This design was run with a modified .lib file in place of the original IHP SG13G2 PDK's. Gate delays, capacitances and power were changed (see the excerpt below), so these are not the results of the original IHP SG13G2. The PDK's .lef, .gds and wire RC files are unchanged.

==> src/rtl/frog_game_ctrl.sv <==
// Round/move controller for the frog grid.
// Turns synchronized key levels into single-cycle legal move pulses, tracks the
// frog position, handles goal-row wins and car collisions, and keeps score/lives.
//
// state | meaning
// ------+-----------------------------------------------------------
// PLAY  | normal play; key edges become moves, collision costs a life
// WIN   | frog reached goal row; next edge pulses roundWin, score+1
// HIT   | frog was hit; next edge pulses roundWin, frog back to start
// OVER  | game ended (win or out of lives); frozen until reset
module frog_game_ctrl #(
    parameter int ROWS      = 8,
    parameter int COLS      = 8,
    parameter int START_COL = 3,
    parameter int WIN_SCORE = 7,
    parameter int LIVES     = 3
) (
    input  logic                           clk,
    input  logic                           reset,
    input  logic                           keyL,
    input  logic                           keyR,
    input  logic                           keyF,
    input  logic                           keyB,
    input  logic                           collision,
    output logic                           L,
    output logic                           R,
    output logic                           F,
    output logic                           B,
    output logic                           roundWin,
    output logic [$clog2(ROWS)-1:0]        frogRow,
    output logic [$clog2(COLS)-1:0]        frogCol,
    output logic [$clog2(WIN_SCORE+1)-1:0] score,
    output logic [$clog2(LIVES+1)-1:0]     lives,
    output logic                           gameOver,
    output logic                           gameWon
);

    localparam int RW = $clog2(ROWS);
    localparam int CW = $clog2(COLS);
    localparam int SW = $clog2(WIN_SCORE + 1);
    localparam int LW = $clog2(LIVES + 1);

    typedef enum logic [1:0] {
        S_PLAY = 2'd0,
        S_WIN  = 2'd1,
        S_HIT  = 2'd2,
        S_OVER = 2'd3
    } state_t;

    state_t state, state_nx;

    logic keyL_d, keyR_d, keyF_d, keyB_d;
    logic [3:0] press;

    logic          L_nx, R_nx, F_nx, B_nx, roundWin_nx;
    logic [RW-1:0] row_nx;
    logic [CW-1:0] col_nx;
    logic [SW-1:0] score_nx;
    logic [LW-1:0] lives_nx;
    logic          gameOver_nx, gameWon_nx;

    logic legal_l, legal_r, legal_f, legal_b;

    // Rising edges of the key levels; bit order is {B, F, R, L}.
    assign press = {keyB & ~keyB_d, keyF & ~keyF_d, keyR & ~keyR_d, keyL & ~keyL_d};

    assign legal_l = (frogCol != '0);
    assign legal_r = (frogCol != CW'(COLS - 1));
    assign legal_b = (frogRow != '0);
    assign legal_f = (frogRow != RW'(ROWS - 1));

    // Next-state and next-output decode; every output is registered below.
    always_comb begin
        state_nx    = state;
        L_nx        = 1'b0;
        R_nx        = 1'b0;
        F_nx        = 1'b0;
        B_nx        = 1'b0;
        roundWin_nx = 1'b0;
        row_nx      = frogRow;
        col_nx      = frogCol;
        score_nx    = score;
        lives_nx    = lives;
        gameOver_nx = gameOver;
        gameWon_nx  = gameWon;

        case (state)
            S_PLAY: begin
                if (collision) begin
                    // A hit wins over any simultaneous move.
                    lives_nx = lives - LW'(1);
                    state_nx = S_HIT;
                end else if ($onehot(press)) begin
                    if (press[0] && legal_l) begin
                        L_nx   = 1'b1;
                        col_nx = frogCol - CW'(1);
                    end
                    if (press[1] && legal_r) begin
                        R_nx   = 1'b1;
                        col_nx = frogCol + CW'(1);
                    end
                    if (press[2] && legal_f) begin
                        F_nx   = 1'b1;
                        row_nx = frogRow + RW'(1);
                        if (frogRow == RW'(ROWS - 2)) begin
                            state_nx = S_WIN;
                        end
                    end
                    if (press[3] && legal_b) begin
                        B_nx   = 1'b1;
                        row_nx = frogRow - RW'(1);
                    end
                end
            end
            S_WIN: begin
                roundWin_nx = 1'b1;
                row_nx      = '0;
                col_nx      = CW'(START_COL);
                score_nx    = score + SW'(1);
                if (score_nx == SW'(WIN_SCORE)) begin
                    state_nx    = S_OVER;
                    gameOver_nx = 1'b1;
                    gameWon_nx  = 1'b1;
                end else begin
                    state_nx = S_PLAY;
                end
            end
            S_HIT: begin
                roundWin_nx = 1'b1;
                row_nx      = '0;
                col_nx      = CW'(START_COL);
                if (lives == '0) begin
                    state_nx    = S_OVER;
                    gameOver_nx = 1'b1;
                    gameWon_nx  = 1'b0;
                end else begin
                    state_nx = S_PLAY;
                end
            end
            default: begin
                state_nx = S_OVER;
            end
        endcase
    end

    // State, key history and output registers. Key history follows the keys in
    // every state (including reset) so a held key never produces a late pulse.
    always_ff @(posedge clk) begin
        keyL_d <= keyL;
        keyR_d <= keyR;
        keyF_d <= keyF;
        keyB_d <= keyB;
        if (reset) begin
            state    <= S_PLAY;
            L        <= 1'b0;
            R        <= 1'b0;
            F        <= 1'b0;
            B        <= 1'b0;
            roundWin <= 1'b0;
            frogRow  <= '0;
            frogCol  <= CW'(START_COL);
            score    <= '0;
            lives    <= LW'(LIVES);
            gameOver <= 1'b0;
            gameWon  <= 1'b0;
        end else begin
            state    <= state_nx;
            L        <= L_nx;
            R        <= R_nx;
            F        <= F_nx;
            B        <= B_nx;
            roundWin <= roundWin_nx;
            frogRow  <= row_nx;
            frogCol  <= col_nx;
            score    <= score_nx;
            lives    <= lives_nx;
            gameOver <= gameOver_nx;
            gameWon  <= gameWon_nx;
        end
    end

endmodule
==> config.mk <==
export PLATFORM = ihp-sg13g2
export DESIGN_NAME = frog_game_ctrl
export DESIGN_NICKNAME = d
export VERILOG_FILES = /design/src/rtl/frog_game_ctrl.sv
export SDC_FILE = /design/constraint.sdc
export NUM_CORES = 1
export LEC_CHECK = 0
export BUFFER_PORTS_ARGS = -buffer_cell sg13g2_buf_2
export CORE_UTILIZATION = 50
export DETAILED_ROUTE_END_ITERATION = 8
export LIB_FILES = /design/modified/sg13g2_stdcell_typ_1p20V_25C.lib
export MAX_ROUTING_LAYER = Metal4
export PLACE_DENSITY_LB_ADDON = 0.25
export SYNTH_ARGS = -nofsm -noshare
export SYNTH_HDL_FRONTEND = slang
export SYNTH_SLANG_ARGS = --single-unit
==> constraint.sdc <==
create_clock -name clk -period 2 [get_ports clk]
set_input_delay 0.1 -clock clk [delete_from_list [all_inputs] [get_ports clk]]
set_output_delay 0.1 -clock clk [all_outputs]
set_load 0.05 [all_outputs]
==> ihp-sg13g2_excerpts/config.mk <==
# Some lines of ihp-sg13g2/config.mk
# The design's config.mk overrides what is set with ?=.
export DONT_USE_CELLS += \
sg13g2_lgcp_1 \
sg13g2_sighold \
sg13g2_slgcp_1 \
sg13g2_dfrbp_2
export IO_PLACER_V ?= Metal2
export IO_PLACER_H ?= Metal3
export MIN_ROUTING_LAYER    ?= Metal2
export MAX_ROUTING_LAYER    ?= Metal5
==> ihp-sg13g2_excerpts/tech.lef <==
# Some lines of ihp-sg13g2/lef/sg13g2_tech.lef
LAYER Metal1
  TYPE ROUTING ;
  DIRECTION HORIZONTAL ;
  PITCH 0.42 ;
  WIDTH 0.16 ;
END Metal1
LAYER Metal2
  TYPE ROUTING ;
  DIRECTION VERTICAL ;
  PITCH 0.48 ;
  WIDTH 0.20 ;
END Metal2
LAYER Metal3
  TYPE ROUTING ;
  DIRECTION HORIZONTAL ;
  PITCH 0.42 ;
  WIDTH 0.20 ;
END Metal3
LAYER Metal4
  TYPE ROUTING ;
  DIRECTION VERTICAL ;
  PITCH 0.48 ;
  WIDTH 0.20 ;
END Metal4
LAYER Metal5
  TYPE ROUTING ;
  DIRECTION HORIZONTAL ;
  PITCH 0.42 ;
  WIDTH 0.20 ;
END Metal5
# Some lines of ihp-sg13g2/lef/sg13g2_stdcell.lef
SITE CoreSite
  CLASS CORE ;
  SIZE 0.48 BY 3.78 ;
END CoreSite
==> ihp-sg13g2_excerpts/setRC.tcl <==
# Some lines of ihp-sg13g2/setRC.tcl
# Resistance in kohm and capacitance in pF, per um of wire. Final timing uses extracted values instead.
set_layer_rc -layer Metal2 -resistance 2.53519E-03 -capacitance 1.69121E-04
set_layer_rc -layer Metal3 -resistance 1.54329E-03 -capacitance 1.82832E-04
set_layer_rc -layer Metal4 -resistance 6.31424E-04 -capacitance 1.66454E-04
set_layer_rc -layer Metal5 -resistance 6.84051E-04 -capacitance 8.57431E-05
set_wire_rc -signal -resistance 2.07259E-03 -capacitance 1.73072E-04
set_wire_rc -clock -resistance 2.48603E-03 -capacitance 1.44812E-04
==> ihp-sg13g2_excerpts/modified/cells.lib <==
/* Modified .lib (not the original IHP SG13G2 values) */
/* Excerpt of the modified library that the flow read. It holds, for a selection of cell families,
   the type with the most instances after synthesis of the first run. Some cells of the worst setup
   path after synthesis of the first run are included. Delay tables are given for some arcs of that
   path, cut to the rows and columns near its slews and loads. The other tables are samples, cut to
   their first index points. Other cells, attributes and tables are omitted. */
/* /design/modified/sg13g2_stdcell_typ_1p20V_25C.lib (modified) */
library (sg13g2_stdcell_typ_1p20V_25C) {
  delay_model : table_lookup;
  capacitive_load_unit (1,pf);
  leakage_power_unit : "1pW";
  time_unit : "1ns";
  voltage_unit : "1V";
  input_threshold_pct_fall : 50;
  input_threshold_pct_rise : 50;
  nom_voltage : 1.2;
  output_threshold_pct_fall : 50;
  output_threshold_pct_rise : 50;
  slew_lower_threshold_pct_fall : 20;
  slew_lower_threshold_pct_rise : 20;
  slew_upper_threshold_pct_fall : 80;
  slew_upper_threshold_pct_rise : 80;
  power_lut_template (POWER_7x7ds1) {
    variable_1 : input_transition_time;
    variable_2 : total_output_net_capacitance;
  }
  lu_table_template (TIMING_DELAY_7x7ds1) {
    variable_1 : input_net_transition;
    variable_2 : total_output_net_capacitance;
  }
  power_lut_template (passive_POWER_7x1ds1) {
    variable_1 : input_transition_time;
  }
  cell (sg13g2_a21oi_1) {
    area : 9.072;
    cell_leakage_power : 56.0937;
    pin (Y) {
      direction : "output";
      function : "!((A1*A2)+B1)";
      timing () {
        related_pin : "A1";
        timing_sense : negative_unate;
        timing_type : combinational;
        cell_rise (TIMING_DELAY_7x7ds1) {
          index_1 ("0.0186, 0.0966");
          index_2 ("0.001, 0.0234");
          values ( \
            "0.0530085, 0.201934", \
            "0.082092, 0.238613" \
          );
        }
      }
    }
    pin (A1) {
      direction : "input";
      capacitance : 0.00382768;
    }
    pin (A2) {
      direction : "input";
      capacitance : 0.00387285;
    }
    pin (B1) {
      direction : "input";
      capacitance : 0.00365543;
    }
  }
  cell (sg13g2_and2_1) {
    area : 9.072;
    cell_leakage_power : 72.9333;
    pin (X) {
      direction : "output";
      function : "(A*B)";
      timing () {
        related_pin : "A";
        timing_sense : positive_unate;
        timing_type : combinational;
        cell_rise (TIMING_DELAY_7x7ds1) {
          index_1 ("0.0186, 0.0966");
          index_2 ("0.001, 0.0234, 0.039");
          values ( \
            "0.0709383, 0.144538, 0.1913", \
            "0.105381, 0.180022, 0.226703" \
          );
        }
      }
    }
    pin (A) {
      direction : "input";
      capacitance : 0.00239001;
    }
    pin (B) {
      direction : "input";
      capacitance : 0.00238395;
    }
  }
  cell (sg13g2_buf_1) {
    area : 7.2576;
    cell_leakage_power : 92.6663;
    pin (X) {
      direction : "output";
      function : "A";
      timing () {
        related_pin : "A";
        timing_sense : positive_unate;
        timing_type : combinational;
        cell_rise (TIMING_DELAY_7x7ds1) {
          index_1 ("0.174, 0.3294, 0.6408");
          index_2 ("0.0234, 0.039");
          values ( \
            "0.167363, 0.210056", \
            "0.19865, 0.241262", \
            "0.244028, 0.286275" \
          );
        }
      }
    }
    pin (A) {
      direction : "input";
      capacitance : 0.00287451;
    }
  }
  cell (sg13g2_dfrbpq_1) {
    area : 48.9888;
    cell_leakage_power : 382.887;
    pin (Q) {
      direction : "output";
      function : "IQ";
      timing () {
        related_pin : "CLK";
        timing_sense : non_unate;
        timing_type : rising_edge;
        cell_rise (TIMING_DELAY_7x7ds1) {
          index_1 ("0.0186, 0.0966");
          index_2 ("0.0234, 0.039, 0.0648");
          values ( \
            "0.210478, 0.251628, 0.319905", \
            "0.246717, 0.287977, 0.355914" \
          );
        }
      }
    }
    pin (CLK) {
      direction : "input";
      capacitance : 0.00376676;
      internal_power () {
        rise_power (passive_POWER_7x1ds1) {
          index_1 ("0.0186, 0.0966, 0.174");
          values ( \
            "0.0102735, 0.00991427, 0.00993882" \
          );
        }
      }
    }
    pin (D) {
      direction : "input";
      capacitance : 0.00193068;
    }
    pin (RESET_B) {
      direction : "input";
      capacitance : 0.00691786;
    }
    ff (IQ,IQN) {
      clear : "RESET_B'";
      clocked_on : "CLK";
      next_state : "D";
    }
  }
  cell (sg13g2_inv_1) {
    area : 5.4432;
    cell_leakage_power : 43.4722;
    pin (Y) {
      direction : "output";
      function : "!(A)";
      timing () {
        related_pin : "A";
        timing_sense : negative_unate;
        timing_type : combinational;
        cell_rise (TIMING_DELAY_7x7ds1) {
          index_1 ("0.0186, 0.0966");
          index_2 ("0.001, 0.0234");
          values ( \
            "0.0189195, 0.0781051", \
            "0.0366467, 0.117189" \
          );
        }
      }
    }
    pin (A) {
      direction : "input";
      capacitance : 0.00361299;
    }
  }
  cell (sg13g2_mux2_1) {
    area : 18.144;
    cell_leakage_power : 184.754;
    pin (X) {
      direction : "output";
      function : "(!S*A0)+(S*A1)";
      timing () {
        related_pin : "A0";
        timing_sense : positive_unate;
        timing_type : combinational;
        cell_rise (TIMING_DELAY_7x7ds1) {
          index_1 ("0.0186, 0.0966, 0.174");
          index_2 ("0.001, 0.0234");
          values ( \
            "0.0894269, 0.169364", \
            "0.129626, 0.209939", \
            "0.156981, 0.238305" \
          );
        }
      }
    }
    pin (A0) {
      direction : "input";
      capacitance : 0.00275274;
    }
    pin (A1) {
      direction : "input";
      capacitance : 0.00285576;
    }
    pin (S) {
      direction : "input";
      capacitance : 0.00499981;
    }
  }
  cell (sg13g2_nand2_1) {
    area : 7.2576;
    cell_leakage_power : 45.4975;
    pin (Y) {
      direction : "output";
      function : "!(A*B)";
      timing () {
        related_pin : "A";
        timing_sense : negative_unate;
        timing_type : combinational;
        cell_rise (TIMING_DELAY_7x7ds1) {
          index_1 ("0.0186, 0.0966");
          index_2 ("0.001, 0.0234");
          values ( \
            "0.0240811, 0.0920719", \
            "0.0463279, 0.137284" \
          );
        }
      }
    }
    pin (A) {
      direction : "input";
      capacitance : 0.00383829;
    }
    pin (B) {
      direction : "input";
      capacitance : 0.0039609;
    }
  }
  cell (sg13g2_nor2_1) {
    area : 7.2576;
    cell_leakage_power : 33.9986;
    pin (Y) {
      direction : "output";
      function : "!(A+B)";
      internal_power () {
        related_pin : "B";
        rise_power (POWER_7x7ds1) {
          index_1 ("0.0186, 0.0966, 0.174");
          index_2 ("0.001, 0.0234");
          values ( \
            "0.00199674, 0.00237021", \
            "0.00192217, 0.00214379", \
            "0.00205991, 0.00212402" \
          );
        }
      }
    }
    pin (A) {
      direction : "input";
      capacitance : 0.00310149;
    }
    pin (B) {
      direction : "input";
      capacitance : 0.00297744;
    }
  }
  cell (sg13g2_nor3_1) {
    area : 9.072;
    pin (Y) {
      direction : "output";
      function : "!(A+B+C)";
      timing () {
        related_pin : "A";
        timing_sense : negative_unate;
        timing_type : combinational;
        cell_fall (TIMING_DELAY_7x7ds1) {
          index_1 ("0.0186, 0.0966, 0.174, 0.3294");
          index_2 ("0.001, 0.0234");
          values ( \
            "0.0261347, 0.0739777", \
            "0.0554654, 0.118133", \
            "0.0728327, 0.152078", \
            "0.0966724, 0.20369" \
          );
        }
      }
    }
    pin (A) {
      direction : "input";
      capacitance : 0.0030712;
    }
    pin (B) {
      direction : "input";
      capacitance : 0.00308271;
    }
    pin (C) {
      direction : "input";
      capacitance : 0.00295674;
    }
  }
  cell (sg13g2_o21ai_1) {
    area : 9.072;
    cell_leakage_power : 84.8488;
    pin (Y) {
      direction : "output";
      function : "!((A1+A2)*B1)";
      timing () {
        related_pin : "A2";
        timing_sense : negative_unate;
        timing_type : combinational;
        cell_rise (TIMING_DELAY_7x7ds1) {
          index_1 ("0.0186, 0.0966");
          index_2 ("0.001, 0.0234, 0.039");
          values ( \
            "0.0771986, 0.2856, 0.427332", \
            "0.116025, 0.332629, 0.474825" \
          );
        }
      }
      internal_power () {
        related_pin : "B1";
        rise_power (POWER_7x7ds1) {
          index_1 ("0.0186, 0.0966, 0.174");
          index_2 ("0.001, 0.0234, 0.039");
          values ( \
            "0.00177792, 0.00231708, 0.00230907", \
            "0.00161691, 0.00206929, 0.0021102", \
            "0.00177258, 0.00191743, 0.00206058" \
          );
        }
      }
    }
    pin (A1) {
      direction : "input";
      capacitance : 0.00418072;
    }
    pin (A2) {
      direction : "input";
      capacitance : 0.00414234;
    }
    pin (B1) {
      direction : "input";
      capacitance : 0.00397994;
    }
  }
  cell (sg13g2_or4_2) {
    area : 16.3296;
    cell_leakage_power : 105.453;
    pin (X) {
      direction : "output";
      function : "(A+B+C+D)";
      timing () {
        related_pin : "B";
        timing_sense : positive_unate;
        timing_type : combinational;
        cell_fall (TIMING_DELAY_7x7ds1) {
          index_1 ("0.0966, 0.174");
          index_2 ("0.001, 0.0468");
          values ( \
            "0.212736, 0.301238", \
            "0.230304, 0.319055" \
          );
        }
      }
    }
    pin (A) {
      direction : "input";
      capacitance : 0.00318422;
    }
    pin (B) {
      direction : "input";
      capacitance : 0.00309396;
    }
    pin (C) {
      direction : "input";
      capacitance : 0.00305474;
    }
    pin (D) {
      direction : "input";
      capacitance : 0.00294879;
    }
  }
  cell (sg13g2_tiehi) {
    area : 7.2576;
    cell_leakage_power : 23.8071;
    pin (L_HI) {
      direction : "output";
      function : "1";
    }
  }
  cell (sg13g2_xor2_1) {
    area : 14.5152;
    cell_leakage_power : 94.2567;
    pin (X) {
      direction : "output";
      function : "(A^B)";
      timing () {
        related_pin : "A";
        timing_sense : non_unate;
        timing_type : combinational;
        cell_rise (TIMING_DELAY_7x7ds1) {
          index_1 ("0.0186, 0.0966");
          index_2 ("0.001, 0.0234");
          values ( \
            "0.0587262, 0.190667", \
            "0.0873396, 0.223767" \
          );
        }
      }
    }
    pin (A) {
      direction : "input";
      capacitance : 0.00735395;
    }
    pin (B) {
      direction : "input";
      capacitance : 0.00657358;
    }
  }
}
(results with the modified .lib)
== Yosys cells after proc, flatten, opt, wreduce, memory -nomap -nowiden ==
Index checks and enable logic that the tools add are counted.

* Add/sub/neg operators: 9
* Multiplexer cells: 27
* Reductions and logical operators: 17
* Equal/unequal tests: 16
* Bitwise operators: 10

{| class="wikitable"
|+ Operators by type and width
! operator !! number
|-
| $mux 3 || 8
|-
| $ne 3x3->1 const B || 7
|-
| $mux 2 || 6
|-
| $pmux 3 s2 || 2
|-
| $add 3x1->3 const B || 3
|-
| $mux 1 || 8
|-
| $ne 2x2->1 const B || 4
|-
| $reduce_and 4->1 || 2
|-
| $eq 3x3->1 const B || 2
|-
| $not 1->1 || 6
|-
| $pmux 2 s3 || 1
|-
| $reduce_and 3->1 || 2
|-
| $reduce_bool 3->1 || 2
|-
| $sub 3x1->3 const B || 2
|-
| $add 1x1->2 || 2
|-
| $and 1x1->1 || 4
|-
| $logic_and 1x1->1 || 4
|-
| $logic_not 2->1 || 2
|-
| $pmux 1 s2 || 2
|-
| $reduce_bool 2->1 || 2
|-
| $reduce_or 4->1 || 1
|-
| $add 2x2->3 || 1
|-
| $eq 3x1->1 const B || 1
|-
| $eq 2x1->1 const B || 1
|-
| other kinds (4) || 4
|}

* Bits in registers: 24
* Output and inout port bits: 18
* Input bits: 7
* Logic and storage cells: 95

== Depth between registers and ports, before layout ==
Gate-level depths: netlist of the first run.

* Word-level depth: 8
* Depth in mapped cells: 7

== Worst setup path after synthesis of the first run ==
No wires, ideal clock.

* Path type: reg2reg
* Start: register frogRow[0]
* End: register frogRow[0]
* Cell stages (with the launch flop): 8
* Slack: 0.619 ns
* Path buffers: 1
* Arrival time: 1.257 ns
* Data required time: 1.876 ns
* Setup time: 0.124 ns
* Cell sequence: dfrbpq_1 > buf_1 > nor3_1 > o21ai_1 > a21oi_1 > or4_2 > a21o_1 > a21oi_1

* Longest elaborated chain between the ends: 6
* Elaborated cells between the ends (all ways): 13

{| class="wikitable"
|+ RTL lines
! item !! line !! RTL
|-
| from (decl) || 30 || <nowiki>output logic [$clog2(ROWS)-1:0] frogRow,</nowiki>
|-
| from (signal assigned) || 173 || <nowiki>frogRow <= row_nx;</nowiki>
|-
| $add 3x1->3 or $reduce_bool 3->1 (tied branches) || 104, 69 ||
|-
| $mux 3 or $logic_and 1x1->1 (tied branches) || 102, 109 ||
|-
| $mux 3 || 109 || <nowiki>if (press[3] && legal_b) begin</nowiki>
|-
| $mux 3 || 93 || <nowiki>end else if ($onehot(press)) begin</nowiki>
|-
| $mux 3 || 89 || <nowiki>if (collision) begin</nowiki>
|-
| $pmux 3 s2 || 87 || <nowiki>case (state)</nowiki>
|}

Parallel ways exist; a longest one is shown, timed or not. The select of a mux whose other input is x is not followed.
A chain may end at the register's enable or synchronous reset.

== Worst setup path in the final report of the first run ==
* Start: input keyL
* End: register frogRow[1]

* Longest elaborated chain between the ends: 6

{| class="wikitable"
|+ RTL lines
! item !! line !! RTL
|-
| from (decl) || 20 || <nowiki>input logic keyL,</nowiki>
|-
| $and 1x1->1 || 65 || <nowiki>assign press = {keyB & ~keyB_d, keyF & ~keyF_d, keyR & ~keyR_d, keyL & ~keyL_d};</nowiki>
|-
| $add 1x1->2 (implied by the code) || 93 ||
|-
| $add 2x2->3 (implied by the code) || 93 ||
|-
| $eq 3x1->1 || 93 ||
|-
| $ne 2x2->1 (no line) || n/a ||
|-
| $reduce_and 4->1 (no line) || n/a ||
|}

No other way between the ends.

== Use of the excerpt's cells after synthesis of the first run ==
{| class="wikitable"
|+ Cells by type
! library cell !! number !! total area (sq um)
|-
| dfrbpq_1 || 24 || 1175.7
|-
| nor2_1 || 18 || 130.6
|-
| o21ai_1 || 12 || 108.9
|-
| nand2_1 || 7 || 50.8
|-
| a21oi_1 || 6 || 54.4
|-
| nor3_1 || 5 || 45.4
|-
| inv_1 || 5 || 27.2
|-
| mux2_1 || 4 || 72.6
|-
| xor2_1 || 4 || 58.1
|-
| and2_1 || 3 || 27.2
|-
| buf_1 || 2 || 14.5
|-
| or4_2 || 1 || 16.3
|-
| tiehi || 1 || 7.3
|-
| types not in the excerpt (18) || 46 || 520.7
|-
| total || 138 || 2309.7
|}

== Slew, load and delay along the worst setup path after synthesis of the first run ==
No wires, ideal clock.

* Path type: reg2reg
* Clock arrival at the launching flip-flop: 0.0000 ns

{| class="wikitable"
|+ Arc by arc
! library cell !! pins !! edge in and out !! input transition (ns) !! load capacitance (pF) !! cell delay (ns) !! arrival at the output (ns)
|-
| dfrbpq_1 || CLK->Q || rise->rise || 0.0000 || 0.0529 || 0.2798 || 0.2798
|-
| buf_1 || A->X || rise->rise || 0.2103 || 0.0351 || 0.2067 || 0.4866
|-
| nor3_1 || A->Y || rise->fall || 0.1489 || 0.0070 || 0.0870 || 0.5735
|-
| o21ai_1 || A2->Y || fall->rise || 0.0796 || 0.0039 || 0.1357 || 0.7092
|-
| a21oi_1 || A2->Y || rise->fall || 0.1153 || 0.0107 || 0.1390 || 0.8482
|-
| or4_2 || B->X || fall->fall || 0.1025 || 0.0035 || 0.2188 || 1.0670
|-
| a21o_1 || A1->X || fall->fall || 0.0451 || 0.0039 || 0.1247 || 1.1917
|-
| a21oi_1 || A1->Y || fall->rise || 0.0362 || 0.0019 || 0.0657 || 1.2574
|}

* Arrival time: 1.2574 ns
* Data required time: 1.8762 ns
* Slack: 0.6188 ns

(results with the modified .lib)
==> results of run 1 <==
==> per-layer routing <==
layer | vias up | global-route usage [%] | part of all wire (%)
Metal1 | 593 | - | -
Metal2 | 487 | 14.7 | 54
Metal3 | 19 | 7.98 | 43
Metal4 | 0 | 0.276 | 2.6
Metal5 | - | - | 0
==> registers in the layout, indices dropped and copies added, names as in the netlist <==
register and count:
B 1, F 1, L 1, R 1, frogCol 3, frogRow 3
gameOver 1, gameWon 1, keyB_d 1, keyF_d 1, keyL_d 1, keyR_d 1
lives 2, roundWin 1, score 3, state 2
==> worst max-delay path by stage <==
stage	slack, ns	end	startpoint	depth (start not counted)
after global placement	0.55	frogRow[2]$_SDFFE_PP0P_	keyL	7
after floorplan	0.62	frogRow[0]$_SDFFE_PP0P_	frogRow[0]$_SDFFE_PP0P_	7
after CTS	0.39	frogRow[1]$_SDFFE_PP0P_	keyL	8
after detailed placement	0.53	frogRow[2]$_SDFFE_PP0P_	keyL	7
after global routing	0.30	frogRow[1]$_SDFFE_PP0P_	keyR	8
final	0.39	frogRow[1]$_SDFFE_PP0P_	keyL	8
==> kinds of logic after synthesis <==
family          Yosys count  synth area share [%]
buf+inv                   8                  2.83
simple gates             70                  27.8
xor+xnor                  7                  4.40
other cells               1                 0.314
mux                       4                  3.14
flops                    24                  50.9
compound gates           24                  10.6
==> per-stage QoR <==
stage	cells	util [%]	instance area [um2]	power (mW)
after floorplan	161	-	2480	0.739
after global placement	189	62.2	2710	0.771
after detailed placement	189	62.2	2710	0.775
after CTS	198	64.8	2820	0.966
after global routing	198	64.8	2820	0.995
final	198	64.8	2820	0.959
==> cells in the mapped netlist (all sizes together) <==
cell type and number:
a21o 3, a21oi 6, a221oi 3, and2 3, and3 1, buf 3, dfrbpq 24, inv 5
mux2 4, nand2 7, nand2b 6, nand3 4, nand3b 1, nand4 3, nor2 19, nor2b 11
nor3 5, nor4 4, o21ai 12, or2 2, or3 2, or4 2, tiehi 1, xnor2 3
xor2 4
==> final cells by class <==
cell class              count  share of cell area (%)
tie cells                  24                    6.18
inverters                   5                   0.966
flip-flops and latches     24                    41.7
clock buffers               5                    1.61
repair buffers             35                    11.8
multi-input cells         105                    37.7
==> worst reg2reg max path, stage by stage (launching register included) <==
cell	delay, ns
dfrbpq_1	0.19
nor2b_2	0.11
xor2_1	0.10
a221oi_1	0.32
nor2_2	0.13
o21ai_1	0.26
mux2_1	0.25
==> what timing repair did <==
item | 4_1_cts | 5_1_grt
setup buffers | 0 | 0
hold buffers | 4 | 0
endpoints found under the hold margin | 4 | 0
==> where the power goes <==
part	switching [mW]	total [mW]	internal (mW)
combinational	0.0868	0.147	0.0597
sequential	0.0130	0.623	0.610
clock	0.116	0.189	0.0734
total	0.216	0.959	0.743
==> impl_metrics.toml, run 1 <==
[power]
peakVddDrop_mv = 2.72
leakage_nw = 52.4
power_density_nw_per_um2 = 340

[setup_path]
path_cells = "dlygate4sd3_1, buf_2, nor2b_2, xor2_1, a221oi_1, nor2_2, o21ai_1, mux2_1"
r2r-start = "keyL_d$_DFF_P_"
cp_slowest_stage_delay_ns = 0.34
path_buf_inv = 2
endpoint_kind = "flop"
rrSetupSlack_ns = 0.54
critical_path.top_delay_family = "compound AO/OA/AOI/OAI gates"
cp_slowest_cell = "dlygate4sd3_1"
path_max_fanout = 5
r2r_cells = 6
arrival_ns = 1.72
r2r_end = "frogRow[1]$_SDFFE_PP0P_"
crit_required_ns = 2.11
worstSetupStartpointType = "input pin"
path_class = "input pin to flop"

[detailed_routing]
route.detailed.drc = 0
routed_via_density = 5.55
wl_per_cell_um = 19.5
vias = 1099
drtPass1Iterations = 4
ant_nets = 0
wl_metal3_mm = 1.68
drt-initial-drc-count = 65
wl_metal2_mm = 2.08
dr_wl_metal4_um = 99
drt-total-wl_mm = 3.86

[hold_path]
hold_end = "state[1]$_SDFFE_PP0P_"
holdPathStages = 3
hold_class = "input pin to flop"
hp-start = "collision"

[layout]
final_common_cell = "buf_2"
area_delta_synth_final_pct = 22.0
nets = 207
ff_latch_area_um2 = 1180
final_cell_mix = "buf_2 (29), dfrbpq_1 (24), tiehi (24)"
diodes = 0
fill_cells = 239
multi_input_area_um2 = 1060
layout-drive-gt1-share_pct = 17.7

[yosys]
synth_seq_cells = 24
yosysTopAreaCell = "dfrbpq_1"
netlist_area_um2 = 2310
netlist_top_cells_area = "dfrbpq_1 (51%), nor2_1 (5.7%), o21ai_1 (4.7%), nor2b_1 (3.5%), mux2_1 (3.1%)"
synth_warnings = 1
synth_top_area_share_pct = 50.9
synth_seq_area_share_pct = 50.9
avgSynthCellArea_um2 = 16.7
synthCells = 138
ys_types = 31

[timing]
final-setup-viol-count = 0
final.period_utilization_pct = 80.7
drv_fanout = 0
whs_ns = 0.118
rsz0062_at_grt = "no"
worst-slew-pin-transition_ns = 0.341
skew_ns = 0.0104
hold_viol_final = 0
worst_slack_ns = 0.385
period_minus_slack_ns = 1.61
max_freq_ghz = 0.619
tns_ns = 0
relSlewSlack_pct = 86.4
slew_viol_final = 0

[run_status]
outcome = "finished, final reports clean"

[die]
die_w_um = 103
ios = 25
die_area_um2 = 10600
fp.dieH_um = 103
tap_cells = 0
initial_core_util_pct = 53.1
rows = 17
core-area_um2 = 4350

[placed_design]
io_buffers = 24
place_congestion = 0.585
post-place-ws_ns = 0.532
dp_hpwl_mm = 2.98

[run]
max-cap-violations = 0

[global_routing]
antenna_found_initial = 0
grt_usage_pct = 7.67
grt_overflow = 0
grt_max_degree = 9
grt_pass1_wl_mm = 6.44
grt_pass1_vias = 1102

[clock_network]
cts.sinks = 24
htreeDepth = 2
cts_tree = "built"
numCtsBuffers = 5
root_buffer = "buf_2"
ctsLongestPathBuffers = 2
clkLatencyLatePin_ns = 0.21
cts_resized = 0
clk_pin_slew_ns = 0.08
No activity file was read; power rests on OpenSTA's default activity.
==> inputs of run 2 (changes only) <==
Clock period 2 ns to 1.3 ns, I/O delays scaled along.
(results with the modified .lib)
==> impl_metrics.toml, run 2 (same netlist as run 1, synthesis figures left out) <==
[run_status]
outcome = "finished, violations left"
violations = "setup timing"

[timing]
drv_fanout = 0
slew_viol_final = 0
relSlewSlack_pct = 90.2
tns_ns = -0.218
period_minus_slack_ns = 1.36
worst-slew-pin-transition_ns = 0.245
max_freq_ghz = 0.734
hold_viol_final = 0
final-setup-viol-count = 5
final.period_utilization_pct = 105
whs_ns = 0.0809
skew_ns = 0.00798
worst_slack_ns = -0.0625
rsz0062_at_grt = "yes"

[die]
die_w_um = 103
core-area_um2 = 4350
tap_cells = 0
rows = 17
ios = 25
initial_core_util_pct = 53.1
fp.dieH_um = 103
die_area_um2 = 10600

[global_routing]
grt_overflow = 0
antenna_found_initial = 0
grt_pass1_vias = 1136
grt_pass1_wl_mm = 6.87
grt_usage_pct = 8.08
grt_max_degree = 9

[layout]
diodes = 0
finish.instance_area_um2 = 2960
final_common_cell = "buf_2"
largestRegisters = "frogCol (3), frogRow (3), score (3)"
final_cell_mix = "buf_2 (31), tiehi (24), dfrbpq_1 (22)"
nets = 220
layout-drive-gt1-share_pct = 19.2
stdcell_count = 214
area_delta_synth_final_pct = 28.0

[power]
pwr-share-clk_pct = 21.4
power_density_nw_per_um2 = 521
switchingPower_uw = 345
power_frac_seq_pct = 62.2
combPwrFrac_pct = 16.3
peakVddDrop_mv = 2.88
switching_share_pct = 22.4
p_int_mw = 1.20
leakage_nw = 50.5

[run]
max-cap-violations = 0

[detailed_routing]
drt-initial-drc-count = 153
ant_nets = 0
drt-total-wl_mm = 4.18
drtPass1Iterations = 4
wl_per_cell_um = 19.5
route.detailed.drc = 0
vias = 1164
routed_via_density = 5.44

[setup_path]
worstSetupStartpointType = "flop"
path_class = "flop to flop"
crit_required_ns = 1.41
arrival_ns = 1.47
endpoint_kind = "flop"
cp_slowest_cell = "a221oi_1"
path_max_fanout = 4
path_cells = "nor2b_2, xor2_1, a221oi_1, nor2_2, o21ai_1, mux2_1"
critical_path.top_delay_family = "compound AO/OA/AOI/OAI gates"
cp_slowest_stage_delay_ns = 0.27
path_buf_inv = 0

[placed_design]
dpl_cell_area_um2 = 2750
place_congestion = 0.605
dp_hpwl_mm = 3.29
io_buffers = 24
post-place-ws_ns = -0.00895
placed_cells = 195

[clock_network]
ctsLongestPathBuffers = 2
clk_pin_slew_ns = 0.08
cts_tree = "built"
numCtsBuffers = 5
cts.sinks = 24
clkLatencyLatePin_ns = 0.21
htreeDepth = 2
root_buffer = "buf_2"

[hold_path]
hold_class = "input pin to flop"
run 2: power groups by stage:
stage | clock (mW) | sequential, mW | combinational (mW)
after floorplan | 0 | 1.01 | 0.127
after global placement | 0 | 0.977 | 0.220
after detailed placement | 0 | 0.979 | 0.226
after CTS | 0.340 | 0.958 | 0.244
after global routing | 0.374 | 0.959 | 0.272
final | 0.330 | 0.960 | 0.252
run 2: routing by layer:
metal / global-route usage, % / up-vias / routed length, um
Metal1: - / 624 / -
Metal2: 16.1 / 508 / 2320
Metal3: 8.12 / 32 / 1690
Metal4: 0 / 0 / 163
Metal5: - / - / 0
run 2: tightest hold or removal path: cells and delay by family:
family                 cells  cell delay, ns
and+or+nand+nor            2            0.13
buffers and inverters      1            0.07
run 2: final timing paths:
path | depth (start not counted) | endpoint | slack [ns] | from
hold reg to reg | 2 | gameOver$_SDFFE_PP0P_ | 0.30 | gameOver$_SDFFE_PP0P_
hold / removal | 3 | B$_SDFF_PP0_ | 0.08 | keyB
setup / recovery | 6 | frogCol[1]$_SDFFE_PP1P_ | -0.06 | keyL_d$_DFF_P_
setup reg to reg | 6 | frogCol[1]$_SDFFE_PP1P_ | -0.06 | keyL_d$_DFF_P_
run 2: layout make-up:
cell class	count	area (um2)
fill	229	1390
multi-input combinational	105	1080
inverter	5	27.2
tie	24	174
timing repair buffer	48	432
clock buffer	8	67.1
sequential	24	1180
run 2: metrics by stage:
stage               power [mW]  utilization [%]
floorplan                 1.14                -
global placement          1.20             63.3
detailed placement        1.21             63.3
CTS                       1.54             67.2
global route              1.61             68.0
finish                    1.54             68.0
run 2: repair_timing:
item / 4_1_cts / 5_1_grt
cloned: 0 / 0
setup endpoints to repair: 4 / 6
endpoints found under the hold margin: 4 / 0
setup buffers: 5 / 3
pin swaps: 1 / 5
resized for setup: 0 / 4
hold buffers: 4 / 0
==> inputs of run 3 (changes only) <==
Settings changed: ABC_AREA set to 1, CTS_CLUSTER_SIZE set to 4.
(results with the modified .lib)
==> impl_metrics.toml, run 3 <==
[setup_path]
arrival_ns = 1.19
worstSetupStartpointType = "input pin"
r2r_end = "frogCol[1]$_SDFFE_PP1P_"
path_max_fanout = 4
crit_required_ns = 1.40
path_cells = "dlygate4sd3_1, buf_2, inv_1, nor2_2, nor2_2, nor3_2, nor2_2, nor2b_2, nor2b_2, nor2b_2, inv_1, nor2_1, nor2_1, nor2b_2"
endpoint_kind = "flop"
cp_common_cell = "nor2b_2"
cp_slowest_stage_delay_ns = 0.34
path_class = "input pin to flop"
rrSetupSlack_ns = 0.22
cp_slowest_cell = "dlygate4sd3_1"
r2r_cells = 10
r2r-start = "frogCol[0]$_SDFFE_PP1P_"

[global_routing]
grt_max_degree = 9
antenna_found_initial = 0
grt_overflow = 0
grt_pass1_vias = 1227
metal4_usage_pct = 0.316
grt_use_metal2_pct = 15.4
gr-usage-metal3_pct = 8.35
grt_usage_pct = 8.05
grt_pass1_wl_mm = 6.87
top_usage_layer = "Metal2"

[clock_network]
htreeDepth = 2
root_buffer = "buf_2"
clk_pin_slew_ns = 0.08
cts_tree = "built"
cts_resized = 0
ctsLongestPathBuffers = 2
numCtsBuffers = 5
ctsHoldBuffers = 5
postCtsSetupBuffers = 0
cts.sinks = 24
clkLatencyLatePin_ns = 0.21

[detailed_routing]
route.detailed.drc = 0
wl_metal3_mm = 1.59
vias = 1120
wl_per_cell_um = 17.5
routed_via_density = 4.91
dr_wl_metal4_um = 178
drt-initial-drc-count = 70
drt-total-wl_mm = 4.00
wl_metal2_mm = 2.23
ant_nets = 0
drtPass1Iterations = 4

[layout]
area_delta_synth_final_pct = 21.2
largestRegisters = "frogCol (3), frogRow (3), score (3)"
final_common_cell = "nor2_1"
final_cell_mix = "nor2_1 (45), buf_2 (29), dfrbpq_1 (24), tiehi (24), inv_1 (21)"
fill_cells = 264
stdcell_count = 228
layout-drive-gt1-share_pct = 26.3
nets = 237
diodes = 0

[timing]
rsz0062_at_grt = "no"
final-setup-viol-count = 0
drv_fanout = 0
final.period_utilization_pct = 84.2
max_freq_ghz = 0.914
worst-slew-pin-transition_ns = 0.184
slew_viol_final = 0
whs_ns = 0.0900
period_minus_slack_ns = 1.09
skew_ns = 0.00365
hold_viol_final = 0
relSlewSlack_pct = 92.7
tns_ns = 0

[placed_design]
dp_hpwl_mm = 3.33
placed_cells = 218
place_congestion = 0.582
io_buffers = 24

[yosys]
synth_seq_area_share_pct = 48.7
synth_mux_area_share_pct = 0
synth_commonest_cells = "nor2_1 (45), dfrbpq_1 (24), inv_1 (21)"
synth_warnings = 1
netlist_top_cells_area = "dfrbpq_1 (49%), nor2_1 (14%), nor2_2 (5.0%), inv_1 (4.7%), nor3_1 (4.5%)"
synth_compound_area_share_pct = 3.61
synth_xor_area_share_pct = 1.20
synthCells = 171
synth_comb_area_leader = "simple AND/OR/NAND/NOR gates"
ys_types = 20
netlist_area_um2 = 2410
yosysMostFrequentCell = "nor2_1"
synth_top_area_share_pct = 48.7
ys.flop_type = "dfrbpq_1"
yosys.area_share.simple_pct = 39.2
yosysTopAreaCell = "dfrbpq_1"
synth_seq_cells = 24
avgSynthCellArea_um2 = 14.1

[die]
die_area_um2 = 10900
rows = 18
core-area_um2 = 4700
ios = 25
tap_cells = 0
fp.dieH_um = 104
initial_core_util_pct = 51.4
die_w_um = 104

[hold_path]
hold_end = "state[0]$_SDFFE_PP0P_"
hold_class = "input pin to flop"
holdPathStages = 4
hp-start = "collision"

[power]
peakVddDrop_mv = 4.32
combPwrFrac_pct = 20.4
pwr-share-clk_pct = 18.0
leakage_nw = 58.5
switchingPower_uw = 413
power_frac_seq_pct = 61.6
switching_share_pct = 25.8
p_int_mw = 1.19
power_density_nw_per_um2 = 547

[run_status]
outcome = "finished, final reports clean"

[run]
max-cap-violations = 0
[run 3: layout make-up]
type | count | area [um2] | share of cell area (%)
Inverter | 27 | 161 | 5.52
Sequential cell | 24 | 1180 | 40.2
Timing Repair Buffer | 30 | 307 | 10.5
Tie cell | 24 | 174 | 5.95
Multi-Input combinational cell | 118 | 1060 | 36.3
Clock buffer | 5 | 45.4 | 1.55
[run 3: metal layers]
layer	vias to the layer above	part of all wire, %
Metal3	26	40
Metal4	0	4.5
Metal5	-	0
Metal2	462	56
Metal1	632	-
[run 3: worst max-delay path by stage]
stage                                  startpoint                       to  slack, ns  cells past startpoint
final                                        keyR  frogCol[2]$_SDFFE_PP0P_       0.21                     14
after global routing      frogCol[0]$_SDFFE_PP1P_  frogCol[1]$_SDFFE_PP1P_       0.09                     11
after CTS                 frogCol[0]$_SDFFE_PP1P_  frogCol[1]$_SDFFE_PP1P_       0.21                     10
after detailed placement  frogCol[0]$_SDFFE_PP1P_  frogCol[1]$_SDFFE_PP1P_       0.25                     11
after global placement    frogCol[0]$_SDFFE_PP1P_  frogCol[2]$_SDFFE_PP0P_       0.28                     10
after floorplan           frogCol[0]$_SDFFE_PP1P_  frogCol[2]$_SDFFE_PP0P_       0.22                     10
[run 3: kinds of logic after synthesis]
logic type / Yosys count
compound gates: 9
other cells: 1
buf+inv: 28
simple gates: 107
xor+xnor: 2
flops: 24
[run 3: worst max-delay path, delay by kind of cell]
kind	cells	cell delay [ns]
buffers and inverters	4	0.51
and+or+nand+nor	10	0.62
[run 3: stage by stage]
stage                     worst slack, ns  power (mW)  area, um2  utilization (%)
after CTS                           0.213        1.61       2930             62.2
after global placement              0.278        1.31       2800             59.5
after global routing               0.0941        1.68       2930             62.2
after floorplan                     0.215        1.23       2580                -
final                               0.206        1.60       2930             62.2
after detailed placement            0.251        1.32       2800             59.5
[run 3: power groups by stage]
| stage | Sequential, mW | Clock, mW | Combinational [mW] |
|---|---|---|---|
| 2_1_floorplan | 1.05 | 0 | 0.178 |
| 3_3_place_gp | 1.00 | 0 | 0.304 |
| 3_5_place_dp | 1.00 | 0 | 0.313 |
| 4_1_cts | 0.985 | 0.300 | 0.327 |
| 5_1_grt | 0.987 | 0.331 | 0.360 |
| 6_report | 0.985 | 0.288 | 0.326 |
